### src/rtl/pipe_stage_reg.sv
// Generic inter-stage pipeline register with valid/ready handshakes.
// Optional 2-entry skid buffer and saturating back-pressure counter.
module pipe_stage_reg #(
  parameter int DATA_W = 32,
  parameter int CTRL_W = 16,
  parameter int SKID   = 1,
  parameter int CNT_W  = 16
) (
  input  logic              CLK,
  input  logic              RST,
  input  logic              en,
  input  logic              flush,
  input  logic              in_valid,
  output logic              in_ready,
  input  logic [DATA_W-1:0] in_data,
  input  logic [CTRL_W-1:0] in_ctrl,
  output logic              out_valid,
  input  logic              out_ready,
  output logic [DATA_W-1:0] out_data,
  output logic [CTRL_W-1:0] out_ctrl,
  output logic [CNT_W-1:0]  stall_cnt
);

  localparam logic [1:0] S_EMPTY = 2'd0;
  localparam logic [1:0] S_ONE   = 2'd1;
  localparam logic [1:0] S_TWO   = 2'd2;

  logic [1:0]        state_q, state_d;
  logic [DATA_W-1:0] main_data_q, main_data_d;
  logic [CTRL_W-1:0] main_ctrl_q, main_ctrl_d;
  logic [DATA_W-1:0] skid_data_q, skid_data_d;
  logic [CTRL_W-1:0] skid_ctrl_q, skid_ctrl_d;
  logic [CNT_W-1:0]  stall_q, stall_d;

  logic in_fire;
  logic out_fire;
  logic stall_now;
  logic do_flush;

  // Handshake terms; with the skid buffer in_ready is a pure register decode
  always_comb begin
    out_valid = (state_q != S_EMPTY);
    if (SKID != 0) begin
      in_ready = en & (state_q != S_TWO);
    end else begin
      in_ready = en & (~out_valid | out_ready);
    end
    in_fire   = en & in_valid & in_ready;
    out_fire  = en & out_valid & out_ready;
    stall_now = en & out_valid & ~out_ready;
    do_flush  = en & flush;
  end

  // Head entry drives the outputs; control reads as a bubble when empty
  always_comb begin
    out_data  = main_data_q;
    out_ctrl  = out_valid ? main_ctrl_q : '0;
    stall_cnt = stall_q;
  end

  // Occupancy FSM: main holds the head, skid holds the entry behind it
  always_comb begin
    state_d     = state_q;
    main_data_d = main_data_q;
    main_ctrl_d = main_ctrl_q;
    skid_data_d = skid_data_q;
    skid_ctrl_d = skid_ctrl_q;
    unique case (state_q)
      S_EMPTY: begin
        if (in_fire) begin
          state_d     = S_ONE;
          main_data_d = in_data;
          main_ctrl_d = in_ctrl;
        end
      end
      S_ONE: begin
        if (in_fire && out_fire) begin
          main_data_d = in_data;
          main_ctrl_d = in_ctrl;
        end else if (out_fire) begin
          state_d = S_EMPTY;
        end else if (in_fire) begin
          state_d     = S_TWO;
          skid_data_d = in_data;
          skid_ctrl_d = in_ctrl;
        end
      end
      S_TWO: begin
        if (out_fire) begin
          state_d     = S_ONE;
          main_data_d = skid_data_q;
          main_ctrl_d = skid_ctrl_q;
        end
      end
      default: begin
        state_d = S_EMPTY;
      end
    endcase
    // Flush drops everything held plus any entry arriving this cycle
    if (do_flush) begin
      state_d     = S_EMPTY;
      main_data_d = '0;
      main_ctrl_d = '0;
      skid_data_d = '0;
      skid_ctrl_d = '0;
    end
  end

  // Back-pressure counter saturates instead of wrapping; flush leaves it
  always_comb begin
    stall_d = stall_q;
    if (stall_now && (stall_q != {CNT_W{1'b1}})) begin
      stall_d = stall_q + CNT_W'(1);
    end
  end

  // State registers; en=0 leaves every _d equal to its _q
  always_ff @(posedge CLK) begin
    if (RST) begin
      state_q     <= S_EMPTY;
      main_data_q <= '0;
      main_ctrl_q <= '0;
      skid_data_q <= '0;
      skid_ctrl_q <= '0;
      stall_q     <= '0;
    end else begin
      state_q     <= state_d;
      main_data_q <= main_data_d;
      main_ctrl_q <= main_ctrl_d;
      skid_data_q <= skid_data_d;
      skid_ctrl_q <= skid_ctrl_d;
      stall_q     <= stall_d;
    end
  end

endmodule

### config.mk
export PLATFORM = asap7
export DESIGN_NAME = pipe_stage_reg
export DESIGN_NICKNAME = d
export VERILOG_FILES = /design/src/rtl/pipe_stage_reg.sv
export SDC_FILE = /design/constraint.sdc
export NUM_CORES = 1
export LEC_CHECK = 0
export ABC_AREA = 1
export BUFFER_PORTS_ARGS = -buffer_cell BUFx4_ASAP7_75t_R
export CAP_MARGIN = 20
export CORE_UTILIZATION = 57
export CORNER = BC
export DETAILED_ROUTE_END_ITERATION = 7
export PLACE_DENSITY = 0.82
export REMOVE_ABC_BUFFERS = 1
export SYNTH_ARGS = -nofsm -noshare
export SYNTH_HDL_FRONTEND = slang
export SYNTH_SLANG_ARGS = --single-unit
### constraint.sdc
# times in ps, capacitances in fF
create_clock -name CLK -period 270 [get_ports CLK]
set_input_delay 27 -clock CLK [delete_from_list [all_inputs] [get_ports CLK]]
set_output_delay 27 -clock CLK [all_outputs]
set_load 0.5 [all_outputs]
# Word-level counts from Yosys, hierarchy flattened
# Cells that the tools add are included.
# totals
reg_bits	114
latchBits	0
mem_bits_rw	0
romBits	0
input_bits	54
out_inout_bits	66
elab_cells	50
mem_count	0
# op_classes
n_addsub	1
mul	0
n_div	0
magnitude_cmp	0
eq_ne	9
n_shift	0
n_mux	15
bitwise	10
n_reduce_logical	9
# op_table
operator	count
32-bit 2-to-1 mux	3
32-bit case mux with 3 select lines	1
16-bit 2-to-1 mux	4
16-bit case mux with 3 select lines	1
16-bit by 1-bit adder with 16-bit output, second input constant	1
16-bit != test, second input constant	1
4-bit AND reduction	3
2-bit 2-to-1 mux	5
2-bit != test, second input constant	5
1-bit AND	7
2-bit case mux with 3 select lines	1
3-bit != test, second input constant	1
1-bit NOT	3
3-bit nonzero test	1
2-bit by 1-bit equality test with 1-bit output, second input constant	1
2-bit equality test, second input constant	1
1-bit logical AND	2
2-bit logical NOT	1
2-bit nonzero test	1
2-bit OR reduction	1

# Depth between registers and ports, before layout
# Gate-level depths: netlist (run 1).
# logic_depth
ltp_word	7
mapped_depth	9

# Worst setup path after synthesis (run 1)
# Ideal clock, no wire load.
# synth_path
path_type	reg2reg
start	register state_q[0]
end	register main_data_q[14] (netlist: out_data[14])
setup_ps	14.4
arrival_time_ps	191.1
required_ps	255.6
path_slack_ps	64.5
stages_incl_launch_ff	10
n_path_buf	3
period_less_slack_ps	205.5
cell_sequence	DFFHQNx1 > INVx1 > AOI211x1 > OR2x2 > BUFx3 > NOR2x1 > BUFx3 > BUFx6f > NAND2x1 > AOI21x1
# synth_via
elab_chain_cells	6
elab_cells_between_ends	16
# synth_rtl
item	line_no	text
start, declared	28	logic [1:0] state_q, state_d;
start signal, assigned	127	state_q <= state_d;
2-bit != test / 2-bit nonzero test (equally long branches)	44, 42	
1-bit AND (on tied branches)	44, 49	
1-bit AND (on tied branches)	48, 49	
1-bit logical AND	77	if (in_fire && out_fire) begin
2-bit != test (no line)	n/a	
4-bit AND reduction (no line)	n/a	
end signal, assigned	128	main_data_q <= main_data_d;
end, declared	29	logic [DATA_W-1:0] main_data_q, main_data_d;
# Parallel ways exist; a longest one is shown, timed or not.
# A chain may end at the register's enable or synchronous reset.

# Final worst setup path (run 1)
# layout_path
start	register state_q[1]
end	output in_ready
# layout_via
elab_chain_cells	2
# layout_rtl
item	line_no	text
2-bit != test	44	in_ready = en & (state_q != S_TWO);
1-bit AND	44	
end, declared	14	output logic in_ready,
# No other way between the ends.

==> results of run 1 <==
cell type report:
class | count | area (um2)
Clock inverter | 3 | 0.2187
Clock buffer | 28 | 4.549
Multi-Input combinational cell | 462 | 47.41
Fill cell | 744 | 37.35
Inverter | 80 | 3.558
Timing Repair Buffer | 236 | 21.94
Sequential cell | 114 | 33.24
Tap cell | 90 | 2.624
logic make-up after synthesis:
logic type      Yosys count  share of synthesized area
xor+xnor                  7                    0.01271
simple gates            185                     0.1888
flops                   114                     0.3764
buf+inv                 132                    0.08815
compound gates          270                     0.3339
metrics by stage:
step / setup TNS (ps) / hold WS, ps
floorplan: -23177 / 21.73
global placement: 0 / 39.26
detailed placement: 0 / 39.84
CTS: 0 / 0.1148
global route: 0 / 1.525
finish: 0 / 1.984
sequential cells by signal, indices dropped and copies added (netlist names):
signal / cells
stall_cnt: 16
state_q: 2
skid_data_q: 32
out_data: 32
main_ctrl_q: 16
skid_ctrl_q: 16
critical path, cell delays in order, from the launching register on:
cell      delay (ps)
DFFHQNx1          51
INVx1             23
NAND2x2           10
BUFx6f            25
AND2x2            27
BUFx4             18
worst max path at each step:
stage                     end  slack, ps  cells after the start
2_1_floorplan  main_ctrl_q[0]       -257                      6
3_3_place_gp     stall_cnt[9]         39                      7
3_5_place_dp     stall_cnt[9]         35                      7
4_1_cts              in_ready         23                      5
5_1_grt              in_ready         18                      5
6_report             in_ready         27                      5
timing repair:
item | CTS | global route
gates resized for setup | 0 | 0
hold endpoints to repair | 59 | 5
hold buffers | 93 | 5
setup buffers | 0 | 0
power by group through the flow:
stage          registers [mW]  clock network, mW  logic (mW)
2_1_floorplan           0.696                  0       0.169
3_3_place_gp            0.696                  0       0.228
3_5_place_dp            0.697                  0       0.231
4_1_cts                 0.679              0.715       0.262
5_1_grt                 0.678              0.736       0.275
6_report                0.678              0.712       0.264
layer usage:
| metal | GRT usage | routed length [um] |
|---|---|---|
| M7 | 0 | 0 |
| M6 | 0 | 0 |
| M5 | 0.03576 | 68 |
| M4 | 0.03942 | 169 |
| M3 | 0.2264 | 924 |
| M2 | 0.2333 | 659 |
cell usage in the layout (no fill, tap or decap), drive strengths merged:
cell type,instances
NOR2,66
NAND3,4
OAI21,55
OA211,1
INV,83
AO21,48
AND3,5
AND2,20
XOR2,7
BUF,264
OA21,49
OR2,1
AOI21,115
DFFHQN,114
AOI211,2
AND4,1
NAND2,87
NOR3,1
==> impl_metrics.csv, run 1 <==
group,metric,value,unit
run_status,status,"completed",
min_path,hold_depth,4,
clock_network,cts_root_buf,"BUFx4",
sta,period_needed,243.2,ps
logic_synthesis,syn_avg_cell_area,0.1248,um2
sta,relSlewSlack,0.6903,
logic_synthesis,syn_inst,708,
clock_network,path_clk_slew,10,ps
placement,dpl.cell_count,884,
logic_synthesis,yosys.area.top_type,"DFFHQNx1",
clock_network,cts_sinks,114,
floorplanning,ios,120,
worst_setup_path,startpoint,"state_q[1]",
worst_setup_path,r2r_slack,30,ps
clock_network,htreeDepth,4,
worst_setup_path,cp_max_fo,54,
worst_setup_path,arrival,216,ps
pwr,seq_power_share,0.410,
finish,final_util,0.7525,
drt,drt_wl_total,1822,um
logic_synthesis,post-synth-top-count-cell,"AOI21x1",
drt,drt-initial-drc-count,123,
min_path,hold_path_class,"in -> reg",
finish,antennaDiodeCount,0,
clock_network,cts_tree,"built",
pwr,leakagePower,70.76,nW
logic_synthesis,ys_types,22,
pwr,powerDensity,14570,mW/mm2
sta,max_freq,4112,MHz
sta,fin_skew,2.888,ps
pwr,finalPower,1.655,mW
drt,drt-vias-per-instance,6.700,
global_routing,grt_start_max_net_pins,55,
finish,final_layout_size_suffix_gt1_frac,0.3814,
logic_synthesis,ys_seq_elements,114,
floorplanning,start_util,0.5853,
global_routing,overflow,0,
drt,wl_per_cell,1.799,um
drt,first_pass_iters,4,
pwr,ir_drop,0.005013,V
logic_synthesis,synth_top_area_frac,0.3764,
clock_network,clockBufferDepth,2,
floorplanning,placementRows,45,
sta,fin_crit_sh,0.9008,
logic_synthesis,seq_area_frac_synth,0.3764,
logic_synthesis,syn-cell-area,88.33,um2
logic_synthesis,synthTopCellsByArea,"DFFHQNx1 (38%), AOI21x1 (15%), NAND2x1 (8.4%), OAI21x1 (7.3%), NOR2x1 (6.5%)",
worst_setup_path,end_kind,"output pin",
placement,post-place-ws,35.18,ps
min_path,min-delay-start,"out_ready",
global_routing,grtUsageTotal,0.1098,
pwr,clockPowerShare,0.430,
min_path,min_to,"state_q[1]",
worst_setup_path,startpoint_type,"register",
job,maxCapViolations,0,
logic_synthesis,async_reset_ff_frac,0,
finish,finish.instance_area,113.5,um2
worst_setup_path,ff2ff_path_depth,7,
floorplanning,die_w,14.45,um
floorplanning,core,150.9,um2
drt,drc,0,
finish,nNetsFinal,965,
logic_synthesis,synth_flop_cell,"DFFHQNx1",
worst_setup_path,required,243,ps
logic_synthesis,netlist_top_cells_count,"AOI21x1 (115), DFFHQNx1 (114), NAND2x1 (85)",
sta,rsz0062_at_grt,"false",
placement,gp_congestion,0.5876,
drt,ant_nets,0,
worst_setup_path,rr_endpoint,"out_data[4]",
finish,syn_to_final_growth,28.56,%
clock_network,insertion_delay,60,ps
worst_setup_path,reg2reg_from,"state_q[0]",
placement,postPlaceCellArea,101.6,um2
pwr,p_sw_frac,0.2522,
placement,io_buffers,119,
sta,fin_ws,26.79,ps
finish,final_cell_count_no_fill,1013,
pwr,p_int,1.237,mW
sta,finalHoldViolCount,0,
worst_setup_path,path_class,"reg -> out",
global_routing,grt_pass1_vias,6669,
pwr,comb_power_share,0.160,
clock_network,cts_buffers,17,
sta,worst_pin_slew,99.10,ps
global_routing,grt_pass1_wl,3023,um
drt,num_vias,6787,
sta,slew_violations,0,
logic_synthesis,ys_warn_count,1,
floorplanning,dieArea,208.7,um2
sta,finalSetupViolations,0,
floorplanning,chipHeight,14.45,um
placement,hpwlAfterDp,1197,um
pwr,p_switching,417.3,uW
Note: power is estimated with default switching activity, not from simulation.
==> inputs of run 2 (changes only) <==
--- a/config.mk
+++ b/config.mk
@@ -11,7 +11,8 @@
 export CORE_UTILIZATION = 57
 export CORNER = BC
 export DETAILED_ROUTE_END_ITERATION = 7
-export PLACE_DENSITY = 0.82
+export HOLD_SLACK_MARGIN = 6.0
+export PLACE_DENSITY_LB_ADDON = 0.2
 export REMOVE_ABC_BUFFERS = 1
 export SYNTH_ARGS = -nofsm -noshare
 export SYNTH_HDL_FRONTEND = slang
==> impl_metrics.csv, run 2 (synthesis gave the netlist of run 1 again) <==
group,metric,value,unit
clock_network,path_clk_slew,11,ps
floorplanning,dieArea,208.7,um2
placement,hpwlAfterDp,1137,um
drt,drt-initial-drc-count,151,
global_routing,m4_usage,0.03169,
finish,mostFrequentLayoutCells,"BUFx4 (120), AOI21x1 (115), DFFHQNx1 (112)",
clock_network,cts_buffers,17,
floorplanning,ios,120,
sta,max_freq,4401,MHz
pwr,finalPower,1.701,mW
worst_setup_path,end_kind,"register",
sta,finalHoldViolCount,0,
global_routing,grt_pass1_wl,2861,um
finish,final_util,0.7561,
placement,gp_congestion,0.5552,
worst_setup_path,ff2ff_path_depth,7,
drt,drc,0,
floorplanning,chipHeight,14.45,um
worst_setup_path,path_class,"reg -> reg",
job,maxCapViolations,0,
min_path,hold_path_class,"in -> reg",
pwr,clockPowerShare,0.450,
sta,rsz0062_at_grt,"false",
worst_setup_path,cp_cell_sequence,"NOR2x1 -> NAND2x1 -> NOR2x1 -> NAND2x1 -> AOI21x1 -> NAND2x1 -> AOI21x1",
worst_setup_path,cp_slowest_cell,"DFFHQNx1",
drt,ant_nets,0,
run_status,status,"completed",
worst_setup_path,cp_max_fo,11,
global_routing,grt-busiest-layer,"M2",
finish,antennaDiodeCount,0,
pwr,leakagePower,71.61,nW
placement,io_buffers,119,
clock_network,cts_sinks,114,
worst_setup_path,reg2reg_from,"stall_cnt[0]",
worst_setup_path,path_delay_family,"simple AND/OR/NAND/NOR gates",
finish,finish.instance_area,114.1,um2
pwr,powerDensity,14910,mW/mm2
pwr,ir_drop,0.005002,V
pwr,p_sw_frac,0.2424,
sta,hold_slack,7.397,ps
worst_setup_path,required,324,ps
floorplanning,die_w,14.45,um
global_routing,grtUsageTotal,0.1031,
sta,setup_tns,0,ps
sta,relSlewSlack,0.6805,
finish,seq_area,33.27,um2
drt,first_pass_iters,3,
worst_setup_path,path_depth,7,
pwr,p_int,1.288,mW
clock_network,cts_tree,"built",
worst_setup_path,max_stage_delay,48,ps
pwr,seq_power_share,0.398,
placement,postPlaceCellArea,100.8,um2
worst_setup_path,crit_buf_inv,0,
sta,fin_skew,6.964,ps
sta,worst_pin_slew,102.2,ps
global_routing,overflow,0,
drt,drt-vias-per-instance,6.619,
floorplanning,core,150.9,um2
clock_network,clockBufferDepth,2,
drt,num_vias,6725,
global_routing,grt_start_max_net_pins,98,
global_routing,grt_pass1_vias,6518,
finish,nFillCells,726,
drt,wl_per_cell,1.691,um
sta,slew_violations,0,
min_path,min-delay-start,"in_data[23]",
clock_network,cts_root_buf,"BUFx4",
worst_setup_path,startpoint_type,"register",
finish,nNetsFinal,969,
pwr,comb_power_share,0.152,
worst_setup_path,crit_path_frequent_cell,"NAND2x1",
finish,multi_input_area,47.47,um2
sta,finalSetupViolations,0,
worst_setup_path,arrival,281,ps
min_path,hold_depth,4,
worst_setup_path,startpoint,"stall_cnt[0]",
sta,fin_crit_sh,0.8415,
floorplanning,start_util,0.5853,
finish,syn_to_final_growth,29.18,%
drt,drt_wl_total,1718,um
clock_network,htreeDepth,4,
floorplanning,placementRows,45,
finish,final_layout_size_suffix_gt1_frac,0.3866,
pwr,p_switching,412.3,uW
clock_network,insertion_delay,64,ps
sta,period_needed,227.2,ps
global_routing,m3_usage,0.2131,
finish,final_common_cell,"BUFx4",
global_routing,use_m2,0.2186,
==> run 2: cell count changes in the layout (fill, tap and decap cells not counted), moves of 2 or more <==
cell | previous run | this run
INVx3 | 4 | 2
BUFx12 | 1 | 3
BUFx6f | 11 | 8
DFFHQNx1 | 114 | 112
BUFx4f | 5 | 8
DFFHQNx2 | 0 | 2
==> run 2: worst paths after layout <==
path | slack (ps) | to
setup reg to reg | 43 | stall_cnt[4]
setup / recovery | 43 | stall_cnt[4]
hold reg to reg | 40 | stall_cnt[11]
hold / removal | 7 | skid_data_q[23]
==> run 2: worst register-to-register path, delay by kind of cell (launching register included) <==
kind | cells | stage delay (ps)
flip-flops | 1 | 48
AND/OR/NAND/NOR | 5 | 131
AO/OA/AOI/OAI | 2 | 44
==> run 2: what timing repair did <==
item / in CTS / in global routing
hold buffers: 100 / 3
hold endpoints to repair: 108 / 3
resized for setup: 1 / 7
setup buffers: 0 / 2
gates cloned: 0 / 1
pin swaps: 0 / 1
setup endpoints to repair: 1 / 1
==> run 2: routing by layer <==
layer | up-vias | routed length [um]
M7 | - | 0
M1 | 2700 | -
M5 | 0 | 78
M4 | 84 | 155
M6 | 0 | 0
M2 | 3562 | 628
M3 | 379 | 856
==> run 2: cell type report <==
cell class                 instances  area share
clock inverter                     1   0.0006389
sequential                       114      0.2916
tap                               90     0.02300
inverter                          80     0.03131
clock buffer                      29     0.04447
timing repair buffer             240      0.1929
multi-input combinational        462      0.4160
==> run 2: power by group through the flow <==
stage | clock, mW | combinational, mW | sequential (mW)
finish | 0.765 | 0.258 | 0.678
global route | 0.790 | 0.270 | 0.678
CTS | 0.767 | 0.256 | 0.679
detailed placement | 0 | 0.224 | 0.697
global placement | 0 | 0.222 | 0.696
floorplan | 0 | 0.169 | 0.696
==> run 2: metrics by stage <==
| step | worst slack [ps] | cells |
|---|---|---|
| 2_1_floorplan | -257.1 | 656 |
| 3_3_place_gp | 48.92 | 880 |
| 3_5_place_dp | 42.35 | 880 |
| 4_1_cts | 2.199 | 1010 |
| 5_1_grt | 33.61 | 1016 |
| 6_report | 42.79 | 1016 |
==> inputs of run 3 (changes only) <==
--- a/config.mk
+++ b/config.mk
@@ -5,10 +5,10 @@
 export SDC_FILE = /design/constraint.sdc
 export NUM_CORES = 1
 export LEC_CHECK = 0
-export ABC_AREA = 1
+export ABC_AREA = 0
 export BUFFER_PORTS_ARGS = -buffer_cell BUFx4_ASAP7_75t_R
 export CAP_MARGIN = 20
-export CORE_UTILIZATION = 57
+export CORE_UTILIZATION = 51
 export CORNER = BC
 export DETAILED_ROUTE_END_ITERATION = 7
 export HOLD_SLACK_MARGIN = 6.0
==> constraint.sdc (replaced) <==
# times in ps, capacitances in fF
create_clock -name CLK -period 200 [get_ports CLK]
set_input_delay 20 -clock CLK [delete_from_list [all_inputs] [get_ports CLK]]
set_output_delay 20 -clock CLK [all_outputs]
set_load 0.5 [all_outputs]
==> impl_metrics.csv, run 3 <==
group,metric,value,unit
clock_network,insertion_delay,61,ps
sta,finalSetupViolations,29,
sta,fin_skew,3.528,ps
placement,dpl.cell_count,799,
pwr,p_switching,485.9,uW
floorplanning,ios,120,
placement,hpwlAfterDp,1078,um
logic_synthesis,synthTopCellsByArea,"DFFHQNx1 (43%), OA211x2 (15%), AO21x1 (11%), NAND2x1 (6.1%), NOR2x1 (6.0%)",
placement,io_buffers,119,
placement,postPlaceCellArea,91.46,um2
pwr,p_int,1.787,mW
run_status,failed_checks,"setup timing",
sta,period_needed,209.1,ps
global_routing,grt_pass1_wl,2765,um
clock_network,cts_buffers,17,
logic_synthesis,netlist_top_cells_count,"DFFHQNx1 (114), AO21x1 (101), OA211x2 (97)",
pwr,seq_power_share,0.402,
finish,nFillCells,736,
drt,wl_per_cell,1.840,um
pwr,powerDensity,21490,mW/mm2
run_status,status,"finished, violations left",
clock_network,path_clk_slew,10,ps
clock_network,clockBufferDepth,2,
min_path,hold_path_class,"in -> reg",
worst_setup_path,end_kind,"register",
logic_synthesis,syn_inst,613,
drt,drc,0,
finish,antennaDiodeCount,0,
logic_synthesis,syn_avg_cell_area,0.1269,um2
worst_setup_path,max_stage_delay,46,ps
global_routing,grtUsageTotal,0.1023,
clock_network,cts_root_buf,"BUFx4",
finish,final_common_cell,"BUFx4",
logic_synthesis,ys_seq_elements,114,
finish,nNetsFinal,889,
worst_setup_path,path_class,"reg -> reg",
pwr,comb_power_share,0.136,
finish,mostFrequentLayoutCells,"BUFx4 (120), DFFHQNx1 (114), BUFx2 (107)",
clock_network,cts_sinks,114,
logic_synthesis,post-synth-top-count-cell,"DFFHQNx1",
finish,final_cell_count_no_fill,937,
logic_synthesis,ys_types,28,
floorplanning,placementRows,45,
sta,fin_crit_sh,1.046,
drt,first_pass_iters,4,
worst_setup_path,cp_slowest_cell,"DFFHQNx1",
finish,final_layout_size_suffix_gt1_frac,0.5089,
floorplanning,chipHeight,14.35,um
pwr,leakagePower,69.73,nW
drt,num_vias,6288,
finish,syn_to_final_growth,35.98,%
logic_synthesis,synth_flop_cell,"DFFHQNx1",
sta,max_freq,4781,MHz
floorplanning,die_w,14.35,um
clock_network,cts_tree,"built",
pwr,clockPowerShare,0.462,
global_routing,grt_pass1_vias,6120,
logic_synthesis,seq_area_frac_synth,0.4274,
floorplanning,core,149.6,um2
worst_setup_path,arrival,260,ps
sta,fin_ws,-9.150,ps
worst_setup_path,required,251,ps
pwr,ir_drop,0.007673,V
logic_synthesis,ys_warn_count,1,
finish,finish.instance_area,105.7,um2
worst_setup_path,startpoint_type,"register",
logic_synthesis,yosys.area.top_type,"DFFHQNx1",
logic_synthesis,syn-cell-area,77.77,um2
logic_synthesis,synth_top_area_frac,0.4274,
sta,rsz0062_at_grt,"true",
sta,worst_pin_slew,94.01,ps
placement,gp_congestion,0.5640,
drt,drt-vias-per-instance,6.711,
global_routing,overflow,0,
drt,drt_wl_total,1724,um
worst_setup_path,cp_cell_sequence,"BUFx3 -> AND2x4 -> INVx1 -> OR4x2 -> BUFx12f -> NAND2x1 -> OA211x2",
job,maxCapViolations,0,
global_routing,grt_start_max_net_pins,55,
logic_synthesis,async_reset_ff_frac,0,
drt,drt-initial-drc-count,136,
sta,slew_violations,0,
floorplanning,start_util,0.5199,
clock_network,htreeDepth,4,
sta,relSlewSlack,0.7062,
pwr,p_sw_frac,0.2138,
worst_setup_path,cp_max_fo,30,
floorplanning,dieArea,205.9,um2
sta,finalHoldViolCount,0,
drt,ant_nets,0,
run 3: cell count changes in the layout (fill, tap and decap cells not counted), sizes merged, moves of 7 or more:
| cell | delta |
|---|---|
| NOR2 | -13 |
| AOI21 | -111 |
| AO21 | +53 |
| NAND2 | -33 |
| BUF | +12 |
| XOR2 | -7 |
| OAI21 | -55 |
| OA211 | +96 |
| OA21 | -47 |
| XNOR2 | +7 |
run 3: cell type report:
cell class,instances,area (um2),share of cell area
sequential,114,33.24,0.3144
tap,90,2.624,0.02482
clock buffer,30,5.220,0.04936
timing repair inverter,2,0.1604,0.001517
multi-input combinational,377,37.91,0.3585
timing repair buffer,251,23.26,0.2199
clock inverter,1,0.07290,0.0006894
inverter,72,3.266,0.03088
run 3: final timing paths:
kind | startpoint | endpoint | slack, ps | cells after the start
hold reg to reg | stall_cnt[11] | stall_cnt[11] | 44 | 1
hold / removal | en | out_data[24] | 9 | 3
setup reg to reg | state_q[1] | skid_data_q[4] | -9 | 7
setup / recovery | state_q[1] | skid_data_q[4] | -9 | 7
run 3: routing by layer:
metal	wire length (um)	vias up	part of all wire	global-route usage
M1	-	2519	-	-
M2	623	3293	0.36	0.2141
M3	848	389	0.49	0.2063
M4	174	87	0.10	0.03635
M5	77	0	0.045	0.04225
M6	0	0	0	0
M7	0	-	0	0
run 3: critical path: cells and delay by family (launching register included):
| family | cells | cell delay (ps) |
|---|---|---|
| buffers and inverters | 3 | 45 |
| DFF | 1 | 46 |
| AOI/OAI and AO/OA | 1 | 21 |
| and+or+nand+nor | 3 | 70 |
run 3: logic make-up after synthesis:
family	Yosys count	synth area share
AOI/OAI and AO/OA	206	0.2718
DFF	114	0.4274
and+or+nand+nor	164	0.1940
buffers and inverters	122	0.09205
xor gates and xnor gates	7	0.01462
run 3: power by group through the flow:
stage | Combinational [mW] | Sequential (mW) | Clock, mW
global placement | 0.253 | 0.937 | 0
global route | 0.322 | 0.913 | 1.09
floorplan | 0.148 | 0.937 | 0
detailed placement | 0.255 | 0.937 | 0
CTS | 0.300 | 0.913 | 1.06
finish | 0.309 | 0.913 | 1.05
run 3: stage by stage:
stage	power (mW)	hold slack, ps	worst slack [ps]	utilization	TNS (ps)
after floorplan	1.085	15.26	-168.2	-	-16401
after global placement	1.190	38.11	12.49	0.6114	0
after detailed placement	1.192	38.49	10.94	0.6114	0
after CTS	2.270	6.711	-0.08515	0.6993	-0.08515
after global routing	2.321	6.122	-5.880	0.7069	-82.88
final	2.273	8.906	-9.150	0.7069	-127.1
run 3: what timing repair did:
item	CTS	global route
setup buffers	4	2
pin swaps	1	5
hold buffers	101	1
resized for setup	6	24
setup endpoints to repair	18	93
endpoints found under the hold margin	101	1
cloned	1	2
